--- config.mk ---
export PLATFORM = ihp-sg13g2
export DESIGN_NAME = fetch_stage_flat
export DESIGN_NICKNAME = d
export VERILOG_FILES = /design/src/rtl/fetch_pkg.sv /design/src/rtl/fetch_stage_if.sv /design/src/rtl/pc_next_sel.sv /design/src/rtl/fetch_stage.sv /design/src/flat_wrapper.sv
export SDC_FILE = /design/constraint.sdc
export NUM_CORES = 1
export LEC_CHECK = 0
export BUFFER_PORTS_ARGS = -buffer_cell sg13g2_buf_2
export CAP_MARGIN = 10
export CELL_PAD_IN_SITES_DETAIL_PLACEMENT = 1
export CELL_PAD_IN_SITES_GLOBAL_PLACEMENT = 1
export CORE_MARGIN = 20
export CORE_UTILIZATION = 35
export DETAILED_ROUTE_END_ITERATION = 10
export GPL_TIMING_DRIVEN = 0
export PLACE_DENSITY = 0.79
export SLEW_MARGIN = 20
export SYNTH_ARGS = -nofsm -noshare
export SYNTH_HDL_FRONTEND = slang
export SYNTH_SLANG_ARGS = --single-unit
--- constraint.sdc ---
create_clock -name clk -period 1.85 [get_ports clk]
set_input_delay 0 -clock clk [delete_from_list [all_inputs] [get_ports clk]]
set_output_delay 0 -clock clk [all_outputs]
set_load 0.01 [all_outputs]
--- src/rtl/fetch_pkg.sv ---
// fetch_pkg: shared types and constants for the instruction-fetch stage
package fetch_pkg;
  typedef enum logic [1:0] {FILL, RUN, HALT} fetch_state_t;
  localparam int INSTR_W = 32;
  localparam int RS1_LSB = 15;
  localparam int RS2_LSB = 20;
  localparam int RD_LSB  = 7;
  localparam int FIELD_W = 5;
  localparam int PC_STEP = 4;
endpackage

--- src/rtl/fetch_stage_if.sv ---
// fetch_stage_if: instruction-memory, downstream handshake and control signals of the fetch stage
interface fetch_stage_if #(parameter int A_WIDTH = 32);
  import fetch_pkg::*;
  logic [A_WIDTH-1:0] imem_addr;
  logic [INSTR_W-1:0] imem_rdata;
  logic               valid_out;
  logic               ready_in;
  logic [INSTR_W-1:0] instr;
  logic [A_WIDTH-1:0] pc_out;
  logic [FIELD_W-1:0] rs1;
  logic [FIELD_W-1:0] rs2;
  logic [FIELD_W-1:0] rd;
  logic               branch_taken;
  logic [A_WIDTH-1:0] branch_target;
  logic               halt;
  modport master (
    output imem_addr, valid_out, instr, pc_out, rs1, rs2, rd,
    input  imem_rdata, ready_in, branch_taken, branch_target, halt
  );
  modport slave (
    input  imem_addr, valid_out, instr, pc_out, rs1, rs2, rd,
    output imem_rdata, ready_in, branch_taken, branch_target, halt
  );
endinterface

--- src/rtl/pc_next_sel.sv ---
// pc_next_sel: next-pc / fetch-address selection (sequential, branch redirect or hold)
module pc_next_sel import fetch_pkg::*; #(
  parameter int A_WIDTH = 32
) (
  input  fetch_state_t       state,
  input  logic               accept,
  input  logic               branch_taken,
  input  logic [A_WIDTH-1:0] branch_target,
  input  logic [A_WIDTH-1:0] pc_q,
  output logic [A_WIDTH-1:0] pc_next
);
  always_comb
    pc_next = (state == RUN && accept)
            ? (branch_taken ? (branch_target & ~A_WIDTH'(3)) : pc_q + A_WIDTH'(PC_STEP))
            : pc_q;
endmodule

--- src/rtl/fetch_stage.sv ---
// fetch_stage: pc register, fill/run/halt control and instruction presentation with valid/ready
module fetch_stage import fetch_pkg::*; #(
  parameter int                 A_WIDTH  = 32,
  parameter logic [A_WIDTH-1:0] RESET_PC = '0
) (
  input  logic                 clk,
  input  logic                 rst_n,
  fetch_stage_if.master        bus,
  output logic [31:0]          retire_cnt
);
  fetch_state_t       state, state_next;
  logic [A_WIDTH-1:0] pc_q, pc_next;
  logic               accept;
  assign bus.valid_out = (state == RUN);
  assign accept        = bus.valid_out && bus.ready_in;
  pc_next_sel #(.A_WIDTH(A_WIDTH)) u_sel (
    .state(state),
    .accept(accept),
    .branch_taken(bus.branch_taken),
    .branch_target(bus.branch_target),
    .pc_q(pc_q),
    .pc_next(pc_next)
  );
  // memory is addressed with the next pc so a stall re-reads the same word
  assign bus.imem_addr = pc_next;
  assign bus.instr     = bus.imem_rdata;
  assign bus.pc_out    = pc_q;
  assign bus.rs1       = bus.instr[RS1_LSB +: FIELD_W];
  assign bus.rs2       = bus.instr[RS2_LSB +: FIELD_W];
  assign bus.rd        = bus.instr[RD_LSB +: FIELD_W];
  always_comb
    state_next = bus.halt ? HALT : (state == HALT ? FILL : RUN);
  always_ff @(posedge clk or negedge rst_n)
    if (!rst_n) begin
      state      <= FILL;
      pc_q       <= RESET_PC;
      retire_cnt <= '0;
    end else begin
      state <= state_next;
      pc_q  <= pc_next;
      if (accept) retire_cnt <= retire_cnt + 32'd1;
    end
endmodule

--- src/flat_wrapper.sv ---
// flat-port wrapper written by rule: the top's interface ports become plain ports
module fetch_stage_flat import fetch_pkg::*;
#(
  parameter int                 A_WIDTH  = 32,
  parameter logic [A_WIDTH-1:0] RESET_PC = '0
)
  (clk, rst_n, retire_cnt, bus_imem_addr, bus_valid_out, bus_instr, bus_pc_out, bus_rs1, bus_rs2, bus_rd, bus_imem_rdata, bus_ready_in, bus_branch_taken, bus_branch_target, bus_halt);
  fetch_stage_if #(.A_WIDTH(A_WIDTH)) bus_i ();
  input  logic clk;
  input  logic rst_n;
  output logic [31:0] retire_cnt;
  output wire logic [$bits(bus_i.imem_addr)-1:0] bus_imem_addr;
  output wire logic [$bits(bus_i.valid_out)-1:0] bus_valid_out;
  output wire logic [$bits(bus_i.instr)-1:0] bus_instr;
  output wire logic [$bits(bus_i.pc_out)-1:0] bus_pc_out;
  output wire logic [$bits(bus_i.rs1)-1:0] bus_rs1;
  output wire logic [$bits(bus_i.rs2)-1:0] bus_rs2;
  output wire logic [$bits(bus_i.rd)-1:0] bus_rd;
  input wire logic [$bits(bus_i.imem_rdata)-1:0] bus_imem_rdata;
  input wire logic [$bits(bus_i.ready_in)-1:0] bus_ready_in;
  input wire logic [$bits(bus_i.branch_taken)-1:0] bus_branch_taken;
  input wire logic [$bits(bus_i.branch_target)-1:0] bus_branch_target;
  input wire logic [$bits(bus_i.halt)-1:0] bus_halt;
  assign bus_imem_addr = bus_i.imem_addr;
  assign bus_valid_out = bus_i.valid_out;
  assign bus_instr = bus_i.instr;
  assign bus_pc_out = bus_i.pc_out;
  assign bus_rs1 = bus_i.rs1;
  assign bus_rs2 = bus_i.rs2;
  assign bus_rd = bus_i.rd;
  assign bus_i.imem_rdata = bus_imem_rdata;
  assign bus_i.ready_in = bus_ready_in;
  assign bus_i.branch_taken = bus_branch_taken;
  assign bus_i.branch_target = bus_branch_target;
  assign bus_i.halt = bus_halt;
  fetch_stage #(.A_WIDTH(A_WIDTH), .RESET_PC(RESET_PC)) u_core (.clk(clk), .rst_n(rst_n), .bus(bus_i), .retire_cnt(retire_cnt));
endmodule
--- ihp-sg13g2_excerpts/config.mk ---
# From ihp-sg13g2/config.mk (excerpt)
# A value set with ?= is a default, which the design's own settings replace.
export DONT_USE_CELLS += \
sg13g2_lgcp_1 \
sg13g2_sighold \
sg13g2_slgcp_1 \
sg13g2_dfrbp_2
export IO_PLACER_V ?= Metal2
export IO_PLACER_H ?= Metal3
export MIN_ROUTING_LAYER    ?= Metal2
export MAX_ROUTING_LAYER    ?= Metal5
--- ihp-sg13g2_excerpts/tech.lef ---
# From ihp-sg13g2/lef/sg13g2_tech.lef (excerpt)
LAYER Metal2
  TYPE ROUTING ;
  DIRECTION VERTICAL ;
  PITCH 0.48 ;
  WIDTH 0.20 ;
END Metal2
LAYER Metal3
  TYPE ROUTING ;
  DIRECTION HORIZONTAL ;
  PITCH 0.42 ;
  WIDTH 0.20 ;
END Metal3
LAYER Metal4
  TYPE ROUTING ;
  DIRECTION VERTICAL ;
  PITCH 0.48 ;
  WIDTH 0.20 ;
END Metal4
LAYER Metal5
  TYPE ROUTING ;
  DIRECTION HORIZONTAL ;
  PITCH 0.42 ;
  WIDTH 0.20 ;
END Metal5
# From ihp-sg13g2/lef/sg13g2_stdcell.lef (excerpt)
SITE CoreSite
  CLASS CORE ;
  SIZE 0.48 BY 3.78 ;
END CoreSite
--- ihp-sg13g2_excerpts/setRC.tcl ---
# From ihp-sg13g2/setRC.tcl (excerpt)
# kohm/um and pF/um, for estimates until the routed wires are extracted.
set_layer_rc -layer Metal2 -resistance 2.53519E-03 -capacitance 1.69121E-04
set_layer_rc -layer Metal3 -resistance 1.54329E-03 -capacitance 1.82832E-04
set_layer_rc -layer Metal4 -resistance 6.31424E-04 -capacitance 1.66454E-04
set_layer_rc -layer Metal5 -resistance 6.84051E-04 -capacitance 8.57431E-05
set_wire_rc -signal -resistance 2.07259E-03 -capacitance 1.73072E-04
set_wire_rc -clock -resistance 2.48603E-03 -capacitance 1.44812E-04
--- ihp-sg13g2_excerpts/cells.lib ---
/* Excerpt of the cell library that the flow read, with its values unchanged. It holds, for a
   selection of cell families, the type with the most instances after synthesis of the first run.
   Some cells of the worst setup path after layout of the first run are included. Some of that
   path's arcs have their delay table, in full. Other cells, attributes and tables are omitted. */
/* ihp-sg13g2/lib/sg13g2_stdcell_typ_1p20V_25C.lib */
library (sg13g2_stdcell_typ_1p20V_25C) {
  delay_model : table_lookup;
  capacitive_load_unit (1,pf);
  leakage_power_unit : "1pW";
  time_unit : "1ns";
  voltage_unit : "1V";
  nom_temperature : 25;
  nom_voltage : 1.2;
  operating_conditions (sg13g2_stdcell_typ_1p20V_25C) {
    process : 1;
    temperature : 25;
    voltage : 1.2;
  }
  lu_table_template (TIMING_DELAY_7x7ds1) {
    variable_1 : input_net_transition;
    variable_2 : total_output_net_capacitance;
  }
  cell (sg13g2_buf_1) {
    area : 7.2576;
    cell_leakage_power : 110.317;
    pin (X) {
      direction : "output";
      function : "A";
      max_capacitance : 0.3;
      timing () {
        related_pin : "A";
        timing_sense : positive_unate;
        timing_type : combinational;
        cell_fall (TIMING_DELAY_7x7ds1) {
          index_1 ("0.0186, 0.0966, 0.174, 0.3294, 0.6408, 1.263, 2.5074");
          index_2 ("0.001, 0.0234, 0.039, 0.0648, 0.108, 0.18, 0.3");
          values ( \
            "0.0526983, 0.107891, 0.142774, 0.200168, 0.296146, 0.455843, 0.722237", \
            "0.0854813, 0.142136, 0.177085, 0.234525, 0.330515, 0.491617, 0.756459", \
            "0.105421, 0.163464, 0.198522, 0.256115, 0.352066, 0.511884, 0.778005", \
            "0.132725, 0.194589, 0.229552, 0.287209, 0.383192, 0.54323, 0.809102", \
            "0.16867, 0.237272, 0.27227, 0.32979, 0.425438, 0.585066, 0.851331", \
            "0.212305, 0.292907, 0.329177, 0.387075, 0.482603, 0.641712, 0.908017", \
            "0.262584, 0.362418, 0.402889, 0.463657, 0.559591, 0.719389, 0.985341" \
          );
        }
      }
    }
    pin (A) {
      direction : "input";
      capacitance : 0.00226339;
    }
  }
  cell (sg13g2_dfrbpq_1) {
    area : 48.9888;
    cell_leakage_power : 510.516;
    pin (Q) {
      direction : "output";
      function : "IQ";
      max_capacitance : 0.3;
    }
    pin (CLK) {
      direction : "input";
      capacitance : 0.00276968;
    }
    pin (D) {
      direction : "input";
      capacitance : 0.00141962;
    }
    pin (RESET_B) {
      direction : "input";
      capacitance : 0.00508666;
    }
    ff (IQ,IQN) {
      clear : "RESET_B'";
      clocked_on : "CLK";
      next_state : "D";
    }
  }
  cell (sg13g2_nand4_1) {
    area : 10.8864;
    pin (Y) {
      direction : "output";
      function : "!(A*B*C*D)";
      max_capacitance : 0.3;
      timing () {
        related_pin : "D";
        timing_sense : negative_unate;
        timing_type : combinational;
        cell_fall (TIMING_DELAY_7x7ds1) {
          index_1 ("0.0186, 0.0966, 0.174, 0.3294, 0.6408, 1.263, 2.5074");
          index_2 ("0.001, 0.0234, 0.039, 0.0648, 0.108, 0.18, 0.3");
          values ( \
            "0.0829563, 0.26089, 0.383439, 0.585524, 0.924268, 1.4886, 2.429", \
            "0.108794, 0.289985, 0.412895, 0.615797, 0.954387, 1.51909, 2.45905", \
            "0.1265, 0.313436, 0.436884, 0.639755, 0.978807, 1.54337, 2.48389", \
            "0.15249, 0.354015, 0.480567, 0.684932, 1.02435, 1.58912, 2.53059", \
            "0.187634, 0.422377, 0.557601, 0.77073, 1.11463, 1.68012, 2.62139", \
            "0.228723, 0.531543, 0.685669, 0.918641, 1.28188, 1.86062, 2.80524", \
            "0.284925, 0.693449, 0.885356, 1.15815, 1.56272, 2.18255, 3.1595" \
          );
        }
      }
    }
    pin (A) {
      direction : "input";
      capacitance : 0.00287103;
    }
    pin (B) {
      direction : "input";
      capacitance : 0.00301034;
    }
    pin (C) {
      direction : "input";
      capacitance : 0.00302907;
    }
    pin (D) {
      direction : "input";
      capacitance : 0.00299934;
    }
  }
  cell (sg13g2_o21ai_1) {
    area : 9.072;
    cell_leakage_power : 126.64;
    pin (Y) {
      direction : "output";
      function : "!((A1+A2)*B1)";
      max_capacitance : 0.3;
    }
    pin (A1) {
      direction : "input";
      capacitance : 0.00337155;
    }
    pin (A2) {
      direction : "input";
      capacitance : 0.0033406;
    }
    pin (B1) {
      direction : "input";
      capacitance : 0.00320963;
    }
  }
}
## Yosys cells after proc, flatten, opt, wreduce, memory -nomap -nowiden

Cells that the tools add are included.

- Output and inout port bits: 144
- Input port bits: 69
- Register bits after elaboration: 66
- Word-level logic and storage cells: 13

- Add/sub/neg operators: 2
- Muxes and demuxes: 4
- Equal/unequal tests: 2
- Reductions and logical operators: 2

Operators with widths:

| operator | count |
|---|---|
| $mux 32 | 2 |
| $add 32x1->32 const B | 1 |
| $add 32x3->32 const B | 1 |
| $eq 2x1->1 const B | 1 |
| $eq 2x2->1 const B | 1 |
| $logic_and 1x1->1 | 2 |
| $mux 2 | 1 |
| $mux 1 | 1 |

## Logic depth before layout (Yosys ltp)

Gate-level depths: netlist of the first run.

- Depth in word-level cells: 4
- Depth in mapped cells: 7
- Mapped depth without buffers: 5

## By module

A second synthesis of the first run with hierarchy kept.

- Cell total of the unflattened synthesis: 437
- Area, all modules: 6798.1 µm²

Modules (own cells, without submodules):

| module | area an instance (µm²) | sequential area each (µm²) | cells each | instances |
|---|---|---|---|---|
| fetch_stage | 4704.7 | 3233.3 | 211 | 1 |
| pc_next_sel | 2093.3 | 0.0 | 226 | 1 |

## Worst setup path before layout of the first run

No wires, ideal clock.

- Path kind: register -> register
- Start: register u_core.pc_q[2], in the netlist u_core.bus.pc_out[2]
- End: register u_core.pc_q[25], in the netlist u_core.bus.pc_out[25]
- Clock period less this slack: 1428 ps
- Required time: 1672 ps
- Path slack: 422 ps
- Buffers on the path: 2
- Stages on the path, launching flop included: 8
- Data arrival time: 1250 ps
- Cell sequence: dfrbpq_1 > nand4_1 > buf_4 > nor3_2 > and3_1 > buf_2 > nand3_1 > a221oi_1

- Cells in the longest elaborated chain, start to end: 3

Ends and longest elaborated chain:

| what | RTL line | RTL |
|---|---|---|
| start: declaration | fetch_stage.sv:12 | `logic [A_WIDTH-1:0] pc_q, pc_next;` |
| start signal: assignment | fetch_stage.sv:40 | `pc_q <= pc_next;` |
| $add 32x3->32 | pc_next_sel.sv:14 | `? (branch_taken ? (branch_target & ~A_WIDTH'(3)) : pc_q + A_WIDTH'(PC_STEP))` |
| $mux 32 (2 in a row) | pc_next_sel.sv:14 |  |
| named net bus_imem_addr[25] | flat_wrapper.sv:12 | `output wire logic [$bits(bus_i.imem_addr)-1:0] bus_imem_addr;` |

The timed path passes the listed nets, and every way through them passes these cells.
A chain may end at the register's enable or synchronous reset.

## Worst setup path after layout of the first run

- Start: register u_core.state[1]
- End: register u_core.retire_cnt[27]

- Cells in the longest elaborated chain, start to end: 2

Ends and longest elaborated chain:

| what | RTL line | RTL |
|---|---|---|
| start: declaration | fetch_stage.sv:11 | `fetch_state_t state, state_next;` |
| start signal: assignment | fetch_stage.sv:39 | `state <= state_next;` |
| $eq 2x1->1 | fetch_stage.sv:14 | `assign bus.valid_out = (state == RUN);` |
| $logic_and 1x1->1 | fetch_stage.sv:15 | `assign accept = bus.valid_out && bus.ready_in;` |
| end signal: assignment | fetch_stage.sv:41 | `if (accept) retire_cnt <= retire_cnt + 32'd1;` |
| end: declaration | fetch_stage.sv:9 | `output logic [31:0] retire_cnt` |

Every way passes these cells.

## The excerpt's cells in the synthesized netlist of the first run

Cells by type:

| cell type | count | area (µm²) |
|---|---|---|
| dfrbpq_1 | 66 | 3233.3 |
| buf_1 | 61 | 442.7 |
| o21ai_1 | 38 | 344.7 |
| nand4_1 | 14 | 152.4 |
| types not in the excerpt (26) | 254 | 2590.6 |
| all cells | 433 | 6763.7 |

## Slew, load and delay along the final worst setup path of the first run

Loads are pin plus wire capacitance. Wire resistance can move a delay away from a plain table lookup.

- Path kind: register -> register
- Launch clock arrival: 0.2900 ns

Arc by arc:

| cell type | arc | edges | wire delay to the input (ns) | slew at the input (ns) | fanout | load (pF) | cell delay (ns) |
|---|---|---|---|---|---|---|---|
| dfrbpq_1 | CLK to Q | rise to fall | 0.0000 | 0.0276 | 3 | 0.0108 | 0.1826 |
| nand3b_1 | A_N to Y | fall to fall | 0.0002 | 0.0417 | 4 | 0.0203 | 0.2041 |
| buf_1 | A to X | fall to fall | 0.0002 | 0.1885 | 1 | 0.0071 | 0.1237 |
| nor4_2 | C to Y | fall to rise | 0.0001 | 0.0362 | 5 | 0.0274 | 0.2557 |
| nand4_1 | D to Y | rise to fall | 0.0006 | 0.2826 | 1 | 0.0115 | 0.2369 |
| buf_1 | A to X | fall to fall | 0.0002 | 0.1694 | 2 | 0.0129 | 0.1350 |
| buf_1 | A to X | fall to fall | 0.0002 | 0.0518 | 8 | 0.0413 | 0.1619 |
| nor3_1 | C to Y | fall to rise | 0.0009 | 0.1327 | 1 | 0.0094 | 0.1674 |
| xor2_1 | B to X | rise to rise | 0.0001 | 0.1622 | 1 | 0.0064 | 0.1554 |

- Data arrival time: 1.9153 ns
- Required time: 2.0116 ns
- Path slack: 0.0963 ns

==> impl_metrics.tcl, run 1 <==
set metrics [dict create \
    numPortBuffers 177 \
    dieHeight_um 179.0 \
    layout-drive-gt1-share_pct 31.10 \
    metal2_usage_pct 24.73 \
    finalCritPeriodShare_pct 94.80 \
    hold_viol_final 0 \
    rr_worst_depth 8 \
    dieArea_um2 32050 \
    grt_max_degree 17 \
    wl_metal3_um 10380 \
    clockBufferDepth 2 \
    r2r_setup_slack_ns 0.1 \
    nWellTaps 0 \
    top_usage_layer "Metal2" \
    holdCritStartpoint "bus_branch_target[3]" \
    layout_common_cells "184 x buf_2, 94 x buf_1, 66 x dfrbpq_1" \
    critical_path_class "flop to flop" \
    fin_skew_ns 0.004524 \
    syn_area_per_cell_um2 15.62 \
    syn_area_um2 6764 \
    syn_nets 502 \
    slew_headroom_pct 85.50 \
    gp_congestion 0.6054 \
    min_path_cells 4 \
    wire_per_inst_um 33.34 \
    grt_pass1_vias 4192 \
    p_per_area_nw_per_um2 491.1 \
    root_buffer "buf_8" \
    seqPwrFrac_pct 46.5 \
    yosysWarnings 1 \
    initial_core_util_pct 35.83 \
    dr.first_iter.drc_count 234 \
    final_util_pct 52.31 \
    synthCells 433 \
    wl_metal4_um 571 \
    drc 0 \
    antenna_found_initial 0 \
    tritoncts "built" \
    clock.fmax_mhz 570.2 \
    pwr-share-comb_pct 14.8 \
    status "finished with violations" \
    use_metal4_pct 0 \
    worstPathMaxFanout 8 \
    cap_violations 0 \
    worst_slew_pin_slew_ns 0.3635 \
    ys_ff_latch 66 \
    grt-ovfl-total 0 \
    viasPerCell 5.748 \
    track_usage_pct 9.714 \
    totalWireLength_um 23370 \
    slew_violations 0 \
    synth_cell_types 30 \
    p_sw_mw 1.077 \
    cts_made_buffers 17 \
    metal3_usage_pct 15.20 \
    holdCritPathClass "primary input to flop" \
    netlist_top_cells_area "dfrbpq_1 48%, buf_1 6.5%, o21ai_1 5.1%" \
    cp.required_ns 2.01 \
    grt_pass1_wl_um 33550 \
    ios 213 \
    synth_top_cell_area_share_pct 47.80 \
    layout_commonest_cell "buf_2" \
    h-tree-depth 4 \
    drtPass1Iterations 4 \
    p_int_mw 3.772 \
    cts.sinks 66 \
    p_clk_share_pct 38.7 \
    die_w_um 179.0 \
    yosysSeqAreaShare_pct 47.80 \
    synth_top_cell_by_area "dfrbpq_1" \
    p_sw_share_pct 22.21 \
    endpoint_kind "flop" \
    power_leakage_nw 563.0 \
    critPathLaunchType "flop" \
    worstReg2RegStart "u_core.state[1]" \
    hpwl_um 18390 \
    drtAntennaViolNets 0 \
    clock_latency_ns 0.29 \
    ir_worst_vdd_mv 10.06 \
    clk_pin_slew_ns 0.03 \
    core_um2 18880 \
    violations "fanout limit" \
    drv_fanout 1 \
    area_delta_synth_final_pct 45.98 \
    whs_endpoint "u_core.bus.pc_out[3]" \
    row_count 36 \
    r2r-end "u_core.retire_cnt[27]" \
    antennaDiodeCount 0 \
    wl_metal2_um 12420 \
    min_period_ns 1.754 \
    arrival_ns 1.92 \
    vias 4029 \
    finalSetupViolations 0 \
    final_nets 758 \
    hold_ws_ns 0.02042 \
]
==> cells by family after synthesis <==
family	synth area share [%]
buffers and inverters	10.35
flip-flops	47.80
XOR/XNOR	6.867
AND/OR/NAND/NOR	23.61
AO/OA/AOI/OAI	11.37
==> worst max-delay path by stage <==
stage / from / to / slack (ns) / depth (start not counted)
finish: u_core.state[1] / u_core.retire_cnt[27] / 0.1 / 8
detailed placement: u_core.bus.pc_out[2] / u_core.bus.pc_out[25] / 0.05 / 10
floorplan: u_core.bus.pc_out[2] / u_core.bus.pc_out[25] / 0.42 / 7
global route: u_core.bus.pc_out[2] / bus_imem_addr[29] / -0.006 / 11
CTS: u_core.bus.pc_out[2] / bus_imem_addr[30] / -0.02 / 11
global placement: u_core.bus.pc_out[2] / u_core.bus.pc_out[31] / 0.23 / 6
==> synth_stat cells <==
cell type  count
dfrbpq_1      66
buf_1         61
o21ai_1       38
nor2_1        25
inv_1         24
nand2_1       23
nor3_1        20
xnor2_1       19
a21oi_1       18
nand3_1       18
nand2b_1      14
nand4_1       14
xor2_1        13
and2_1        12
a22oi_1       10
and4_1         9
a221oi_1       7
and3_1         7
or3_1          7
a21o_1         4
buf_2          4
buf_4          3
nor4_1         3
nor4_2         3
or2_1          3
buf_8          2
nand3b_1       2
nor3_2         2
nor2b_1        1
or4_1          1
==> flip-flops by register name, indices dropped and copies added, names as in the netlist <==
signal             cells
u_core.state           2
u_core.bus.pc_out     32
u_core.retire_cnt     32
==> power groups by stage <==
stage / Sequential, mW / Combinational, mW / Clock, mW
2_1_floorplan: 2.27 / 0.257 / 0
3_3_place_gp: 2.26 / 0.647 / 0
3_5_place_dp: 2.26 / 0.686 / 0
4_1_cts: 2.25 / 0.717 / 1.90
5_1_grt: 2.27 / 0.784 / 1.97
6_report: 2.25 / 0.718 / 1.88
==> through the flow <==
stage | setup TNS, ns | setup slack [ns] | area, um2 | instances | power, mW
floorplan | 0 | 0.4223 | 6764 | 433 | 2.525
global placement | 0 | 0.2308 | 8370 | 610 | 2.909
detailed placement | 0 | 0.05286 | 8588 | 640 | 2.949
global route | -0.01047 | -0.005883 | 9874 | 701 | 5.022
CTS | -0.02381 | -0.02381 | 9771 | 691 | 4.867
finish | 0 | 0.09627 | 9874 | 701 | 4.849
==> layer usage <==
layer	vias to the layer above	part of all wire (%)
Metal5	-	0
Metal3	95	44
Metal1	2031	-
Metal4	0	2.4
Metal2	1903	53
==> critical path, stage by stage (launching register included) <==
cell and delay [ns]:
dfrbpq_1 0.18, nand3b_1 0.20, buf_1 0.12, nor4_2 0.26, nand4_1 0.24, buf_1 0.13
buf_1 0.16, nor3_1 0.17, xor2_1 0.16
==> final cells by class <==
cell class	instances	area, um2
timing repair buffer	238	2292
buffer	69	560.7
multi-input combinational	273	2832
sequential	66	3233
clock inverter	14	76.20
inverter	24	130.6
fill	1333	9003
clock buffer	17	749.3
==> what timing repair did <==
item | 4_1_cts | 5_1_grt
setup buffers | 1 | 11
endpoints found under the setup margin | 11 | 15
hold buffers | 19 | 0
resized for setup | 9 | 7
endpoints found under the hold margin | 20 | 0
pin swaps | 3 | 4
Power figures use the tool's default switching activity.
==> run 2, diff against run 1 <==
--- a/config.mk
+++ b/config.mk
@@ -11,6 +11,7 @@
 export CELL_PAD_IN_SITES_GLOBAL_PLACEMENT = 1
 export CORE_MARGIN = 20
 export CORE_UTILIZATION = 35
+export CTS_BUF_LIST = sg13g2_buf_16
 export DETAILED_ROUTE_END_ITERATION = 10
 export GPL_TIMING_DRIVEN = 0
 export PLACE_DENSITY = 0.79
==> run 2 against run 1 <==
  * The run still ends with fanout limit unresolved
  * Critical path depth rose by 3
  * Final area decreased by 2.7%
  * Worst hold slack improved by 0.0075 ns
  * Sequential power is essentially flat
  * Die area unchanged
==> impl_metrics.tcl, run 2 (synthesized netlist as in run 1, its figures left out) <==
set metrics [dict create \
    status "finished with violations" \
    violations "fanout limit" \
    clock_latency_ns 0.21 \
    die_w_um 179.0 \
    p_sw_mw 1.062 \
    slew_headroom_pct 85.24 \
    gp_congestion 0.6054 \
    finalSetupViolations 0 \
    slew_violations 0 \
    startpoint "u_core.bus.pc_out[2]" \
    seqPwrFrac_pct 46.5 \
    grt_max_degree 17 \
    wire_per_inst_um 33.10 \
    cap_violations 0 \
    power_leakage_nw 575.5 \
    rsz0062_at_grt "no" \
    critPathLaunchType "flop" \
    ir_worst_vdd_mv 19.92 \
    wl_metal3_um 10150 \
    drc 0 \
    rr_worst_depth 8 \
    drtAntennaViolNets 0 \
    row_count 36 \
    arrival_ns 1.73 \
    wl_metal2_um 11950 \
    worst_slew_pin_slew_ns 0.3701 \
    setup_slack_ns 0.1219 \
    r2r-end "u_core.retire_cnt[29]" \
    vias 3876 \
    drtPass1Iterations 4 \
    r2r_setup_slack_ns 0.14 \
    final_nets 740 \
    clk_pin_slew_ns 0.02 \
    holdCritPathClass "primary input to flop" \
    tritoncts "built" \
    hold_ws_ns 0.02791 \
    grt_pass1_wl_um 32650 \
    ios 213 \
    layout_commonest_cell "buf_2" \
    area_delta_synth_final_pct 42.01 \
    totalWireLength_um 22610 \
    critical_path_class "flop to primary output" \
    clockBufferDepth 2 \
    p_sw_share_pct 21.90 \
    dieArea_um2 32050 \
    grt-ovfl-total 0 \
    root_buffer "buf_16" \
    power.total_mw 4.848 \
    track_usage_pct 9.455 \
    pre_cts_slack_ns 0.05286 \
    dieHeight_um 179.0 \
    grt_pass1_vias 4106 \
    p_clk_share_pct 39.3 \
    layout_common_cells "184 x buf_2, 94 x buf_1, 66 x dfrbpq_1" \
    core_um2 18880 \
    min_period_ns 1.728 \
    worstReg2RegStart "u_core.state[1]" \
    p_per_area_nw_per_um2 504.7 \
    antenna_found_initial 0 \
    layout-drive-gt1-share_pct 31.63 \
    clock.fmax_mhz 578.7 \
    drv_fanout 1 \
    fillerInstances 1352 \
    antennaDiodeCount 0 \
    initial_core_util_pct 35.83 \
    cts.sinks 66 \
    cp.required_ns 1.85 \
    setup_tns_ns 0 \
    wl_metal4_um 512 \
    finalCritPeriodShare_pct 93.41 \
    final_util_pct 50.88 \
    dr.first_iter.drc_count 206 \
    nWellTaps 0 \
    pwr-share-comb_pct 14.2 \
    endpoint_kind "primary output" \
    worstPathMaxFanout 8 \
    p_int_mw 3.785 \
    hpwl_um 18390 \
    critPathCapture "bus_imem_addr[25]" \
    cts_made_buffers 17 \
    fin_skew_ns 0.004969 \
    numPortBuffers 177 \
    viasPerCell 5.675 \
    h-tree-depth 4 \
    hold_viol_final 0 \
]
## run 2: changes by cell type in the layout (fill, tap and decap cells not counted), sizes merged
| cell | before | now |
|---|---|---|
| buf | 305 | 304 |
| dlygate4sd3 | 19 | 2 |
## run 2: layout make-up
cell class	count	area, um2	share of cell area (%)
flip-flops and latches	66	3233	33.66
multi-input cells	273	2834	29.51
repair buffers	219	1990	20.72
clock buffers	17	771.1	8.028
plain buffers	70	569.7	5.931
inverters	24	130.6	1.360
clock inverters	14	76.20	0.7934
## run 2: worst max-delay path, cell delays in order, from the launching register on
cell and delay (ns):
dfrbpq_1 0.20, buf_8 0.09, nand4_1 0.11, buf_4 0.12, nor3_2 0.14, buf_8 0.11, and3_1 0.11, buf_2 0.10
buf_8 0.09, nand3_1 0.10, a221oi_1 0.20, buf_2 0.14
## run 2: worst min path at each step
stage / startpoint / depth (start not counted) / endpoint / slack (ns)
floorplan: bus_halt / 0 / u_core.state[1] / 0.03
global placement: bus_halt / 1 / u_core.state[1] / 0.1
detailed placement: bus_halt / 1 / u_core.state[1] / 0.10
CTS: bus_branch_target[4] / 3 / u_core.bus.pc_out[4] / 0.02
global route: bus_branch_target[8] / 3 / u_core.bus.pc_out[8] / 0.02
finish: bus_branch_target[31] / 3 / u_core.bus.pc_out[31] / 0.03
## run 2: metal layers
layer | GRT usage (%) | vias up | share of wire [%]
Metal1 | - | 1994 | -
Metal2 | 23.60 | 1800 | 53
Metal3 | 15.13 | 82 | 45
Metal4 | 0.02859 | 0 | 2.3
Metal5 | 0 | - | 0
## run 2: through the flow
stage / instance area [um2] / cells
after floorplan: 6764 / 433
after global placement: 8370 / 610
after detailed placement: 8588 / 640
after CTS: 9475 / 673
after global routing: 9605 / 683
final: 9605 / 683
## run 2: power groups by stage
stage | Clock (mW) | Sequential, mW | Combinational [mW]
finish | 1.91 | 2.25 | 0.689
global placement | 0 | 2.26 | 0.647
floorplan | 0 | 2.27 | 0.257
CTS | 1.93 | 2.25 | 0.691
global route | 1.99 | 2.27 | 0.758
detailed placement | 0 | 2.26 | 0.686
## run 2: repair_timing
item | CTS | global route
hold buffers | 2 | 0
hold endpoints to repair | 3 | 0
setup buffers | 0 | 10
endpoints found under the setup margin | 7 | 15
resized for setup | 4 | 10
pin swaps | 1 | 5
==> run 3, diff against run 2 <==
--- a/config.mk
+++ b/config.mk
@@ -5,7 +5,7 @@
 export SDC_FILE = /design/constraint.sdc
 export NUM_CORES = 1
 export LEC_CHECK = 0
-export BUFFER_PORTS_ARGS = -buffer_cell sg13g2_buf_2
+export BUFFER_PORTS_ARGS = -buffer_cell sg13g2_buf_1
 export CAP_MARGIN = 10
 export CELL_PAD_IN_SITES_DETAIL_PLACEMENT = 1
 export CELL_PAD_IN_SITES_GLOBAL_PLACEMENT = 1
@@ -14,6 +14,7 @@
 export CTS_BUF_LIST = sg13g2_buf_16
 export DETAILED_ROUTE_END_ITERATION = 10
 export GPL_TIMING_DRIVEN = 0
+export MAX_ROUTING_LAYER = Metal4
 export PLACE_DENSITY = 0.79
 export SLEW_MARGIN = 20
 export SYNTH_ARGS = -nofsm -noshare
==> run 3 against run 2 <==
  * The run still ends with fanout limit unresolved
  * Clock power about the same
  * Sequential share of layout area increased by 1.1 points
  * Clock skew about the same
  * Flip-flop and latch count unchanged
  * Via count decreased by 0.23%
  * Total power decreased by 1.9%
  * Count of clock-buffer cells in the layout unchanged
  * Critical path type unchanged
  * Critical endpoint is now bus_imem_addr[31]
  * Highest routed layer unchanged
==> impl_metrics.tcl, run 3 (synthesized netlist as in run 1, its figures left out) <==
set metrics [dict create \
    status "finished with violations" \
    violations "fanout limit" \
    wire_per_inst_um 32.27 \
    initial_core_util_pct 35.83 \
    final_util_pct 49.26 \
    cpLargestDelayFamily "simple AND/OR/NAND/NOR gates" \
    wl_metal3_um 9911 \
    wl_metal4_um 293 \
    p_int_mw 3.709 \
    arrival_ns 1.72 \
    die_w_um 179.0 \
    fin_skew_ns 0.004959 \
    numPortBuffers 177 \
    ios 213 \
    layout_common_cells "269 x buf_1, 66 x dfrbpq_1, 38 x inv_1, 38 x o21ai_1, 24 x nor2_1" \
    worstPathCellList "buf_4 -> nand4_1 -> buf_4 -> nor4_2 -> buf_4 -> and4_1 -> nor3_1 -> nor4_2 -> buf_1" \
    slew_violations 0 \
    hold_viol_final 0 \
    p_sw_mw 1.048 \
    seqPwrFrac_pct 47.2 \
    grt_pass1_wl_um 32610 \
    critPathBufInv 4 \
    clockBufferDepth 2 \
    power.total_mw 4.757 \
    cp_slowest_cell "nor4_2" \
    drv_fanout 1 \
    vias 3867 \
    track_usage_pct 12.98 \
    p_per_area_nw_per_um2 511.6 \
    gp_congestion 0.7595 \
    drtAntennaViolNets 0 \
    dieHeight_um 179.0 \
    antenna_found_initial 0 \
    cap_violations 0 \
    min_period_ns 1.719 \
    antennaDiodeCount 0 \
    core_um2 18880 \
    clock_latency_ns 0.21 \
    ir_worst_vdd_mv 5.878 \
    layout-drive-gt1-share_pct 6.140 \
    dieArea_um2 32050 \
    row_count 36 \
    viasPerCell 5.654 \
    cts.sinks 66 \
    worstPathMaxFanout 8 \
    max_stage_delay_ns 0.23 \
    hpwl_um 18190 \
    tritoncts "built" \
    nWellTaps 0 \
    final_nets 741 \
    power_leakage_nw 582.4 \
    routed.top_layer "Metal4" \
    clock.fmax_mhz 581.8 \
    totalWireLength_um 22070 \
    clk_pin_slew_ns 0.02 \
    root_buffer "buf_16" \
    grt_max_degree 17 \
    drc 0 \
    finalSetupViolations 0 \
    drtPass1Iterations 4 \
    p_clk_share_pct 40.0 \
    dr.first_iter.drc_count 121 \
    worst_slew_pin_slew_ns 0.3466 \
    h-tree-depth 4 \
    cts_made_buffers 17 \
    grt-ovfl-total 0 \
    grt_pass1_vias 4180 \
    slew_headroom_pct 86.18 \
    pwr-share-comb_pct 12.8 \
    endpoint_kind "primary output" \
    finalCritPeriodShare_pct 92.91 \
    layout_commonest_cell "buf_1" \
    area_delta_synth_final_pct 37.47 \
    wl_metal2_um 11870 \
    timing.critical_path.mode_cell "buf_4" \
    critical_path_class "flop to primary output" \
    cp.required_ns 1.85 \
    p_sw_share_pct 22.03 \
    holdCritPathClass "primary input to flop" \
    critPathLaunchType "flop" \
]
run 3: cell types whose count changed in the layout (fill, tap and decap cells not counted):
cell | before | now
buf_1 | 94 | 269
buf_2 | 184 | 8
buf_4 | 4 | 7
buf_8 | 5 | 4
run 3: layout make-up:
type | instances | area (um2)
fill | 1377 | 9578
sequential | 66 | 3233
buffer | 70 | 569.7
clock buffer | 17 | 771.1
timing repair buffer | 220 | 1684
inverter | 24 | 130.6
multi-input combinational | 273 | 2834
clock inverter | 14 | 76.20
run 3: path summary, 6_finish.rpt:
kind,from,to,slack (ns),cells past startpoint
min in group asynchronous,rst_n,u_core.retire_cnt[31],0.10,2
setup reg to reg,u_core.state[1],u_core.retire_cnt[29],0.17,8
hold reg to reg,u_core.retire_cnt[25],u_core.retire_cnt[25],0.29,1
hold / removal,bus_branch_target[27],u_core.bus.pc_out[27],0.03,3
max in group asynchronous,rst_n,u_core.retire_cnt[19],1.02,5
setup / recovery,u_core.bus.pc_out[2],bus_imem_addr[31],0.13,9
run 3: layer usage:
metal / GRT usage [%] / vias up
Metal5: - / -
Metal1: - / 2004
Metal2: 23.37 / 1814
Metal3: 14.85 / 49
Metal4: 0.1715 / 0
run 3: per-stage QoR:
step                hold WS, ns    TNS, ns  std cells  setup WS (ns)  instance area (um2)
floorplan               0.03223          0        433         0.4223                 6764
global placement        0.09863     -2.446        610       -0.05586                 8049
detailed placement       0.1004          0        641        0.06614                 8274
CTS                     0.02041          0        675        0.03129                 9168
global route            0.03590  -0.009865        684      -0.006408                 9299
finish                  0.02711          0        684         0.1311                 9299
run 3: worst register-to-register path, delay by kind of cell (launching register included):
| kind | cells | stage delay [ns] |
|---|---|---|
| and+or+nand+nor | 4 | 0.84 |
| buffers and inverters | 3 | 0.39 |
| DFF | 1 | 0.18 |
| xor gates and xnor gates | 1 | 0.14 |
run 3: power groups by stage:
stage	clock network (mW)	logic, mW	registers (mW)
final	1.90	0.608	2.25
after global routing	1.99	0.679	2.27
after CTS	1.93	0.618	2.25
after detailed placement	0	0.610	2.26
after global placement	0	0.575	2.26
after floorplan	0	0.257	2.27
run 3: repair_timing:
item                                   4_1_cts  5_1_grt
hold buffers                                 2        0
setup buffers                                1        9
resized for setup                            3       10
endpoints found under the hold margin        3        0
pin swaps                                    1        5
setup endpoints to repair                    6       16
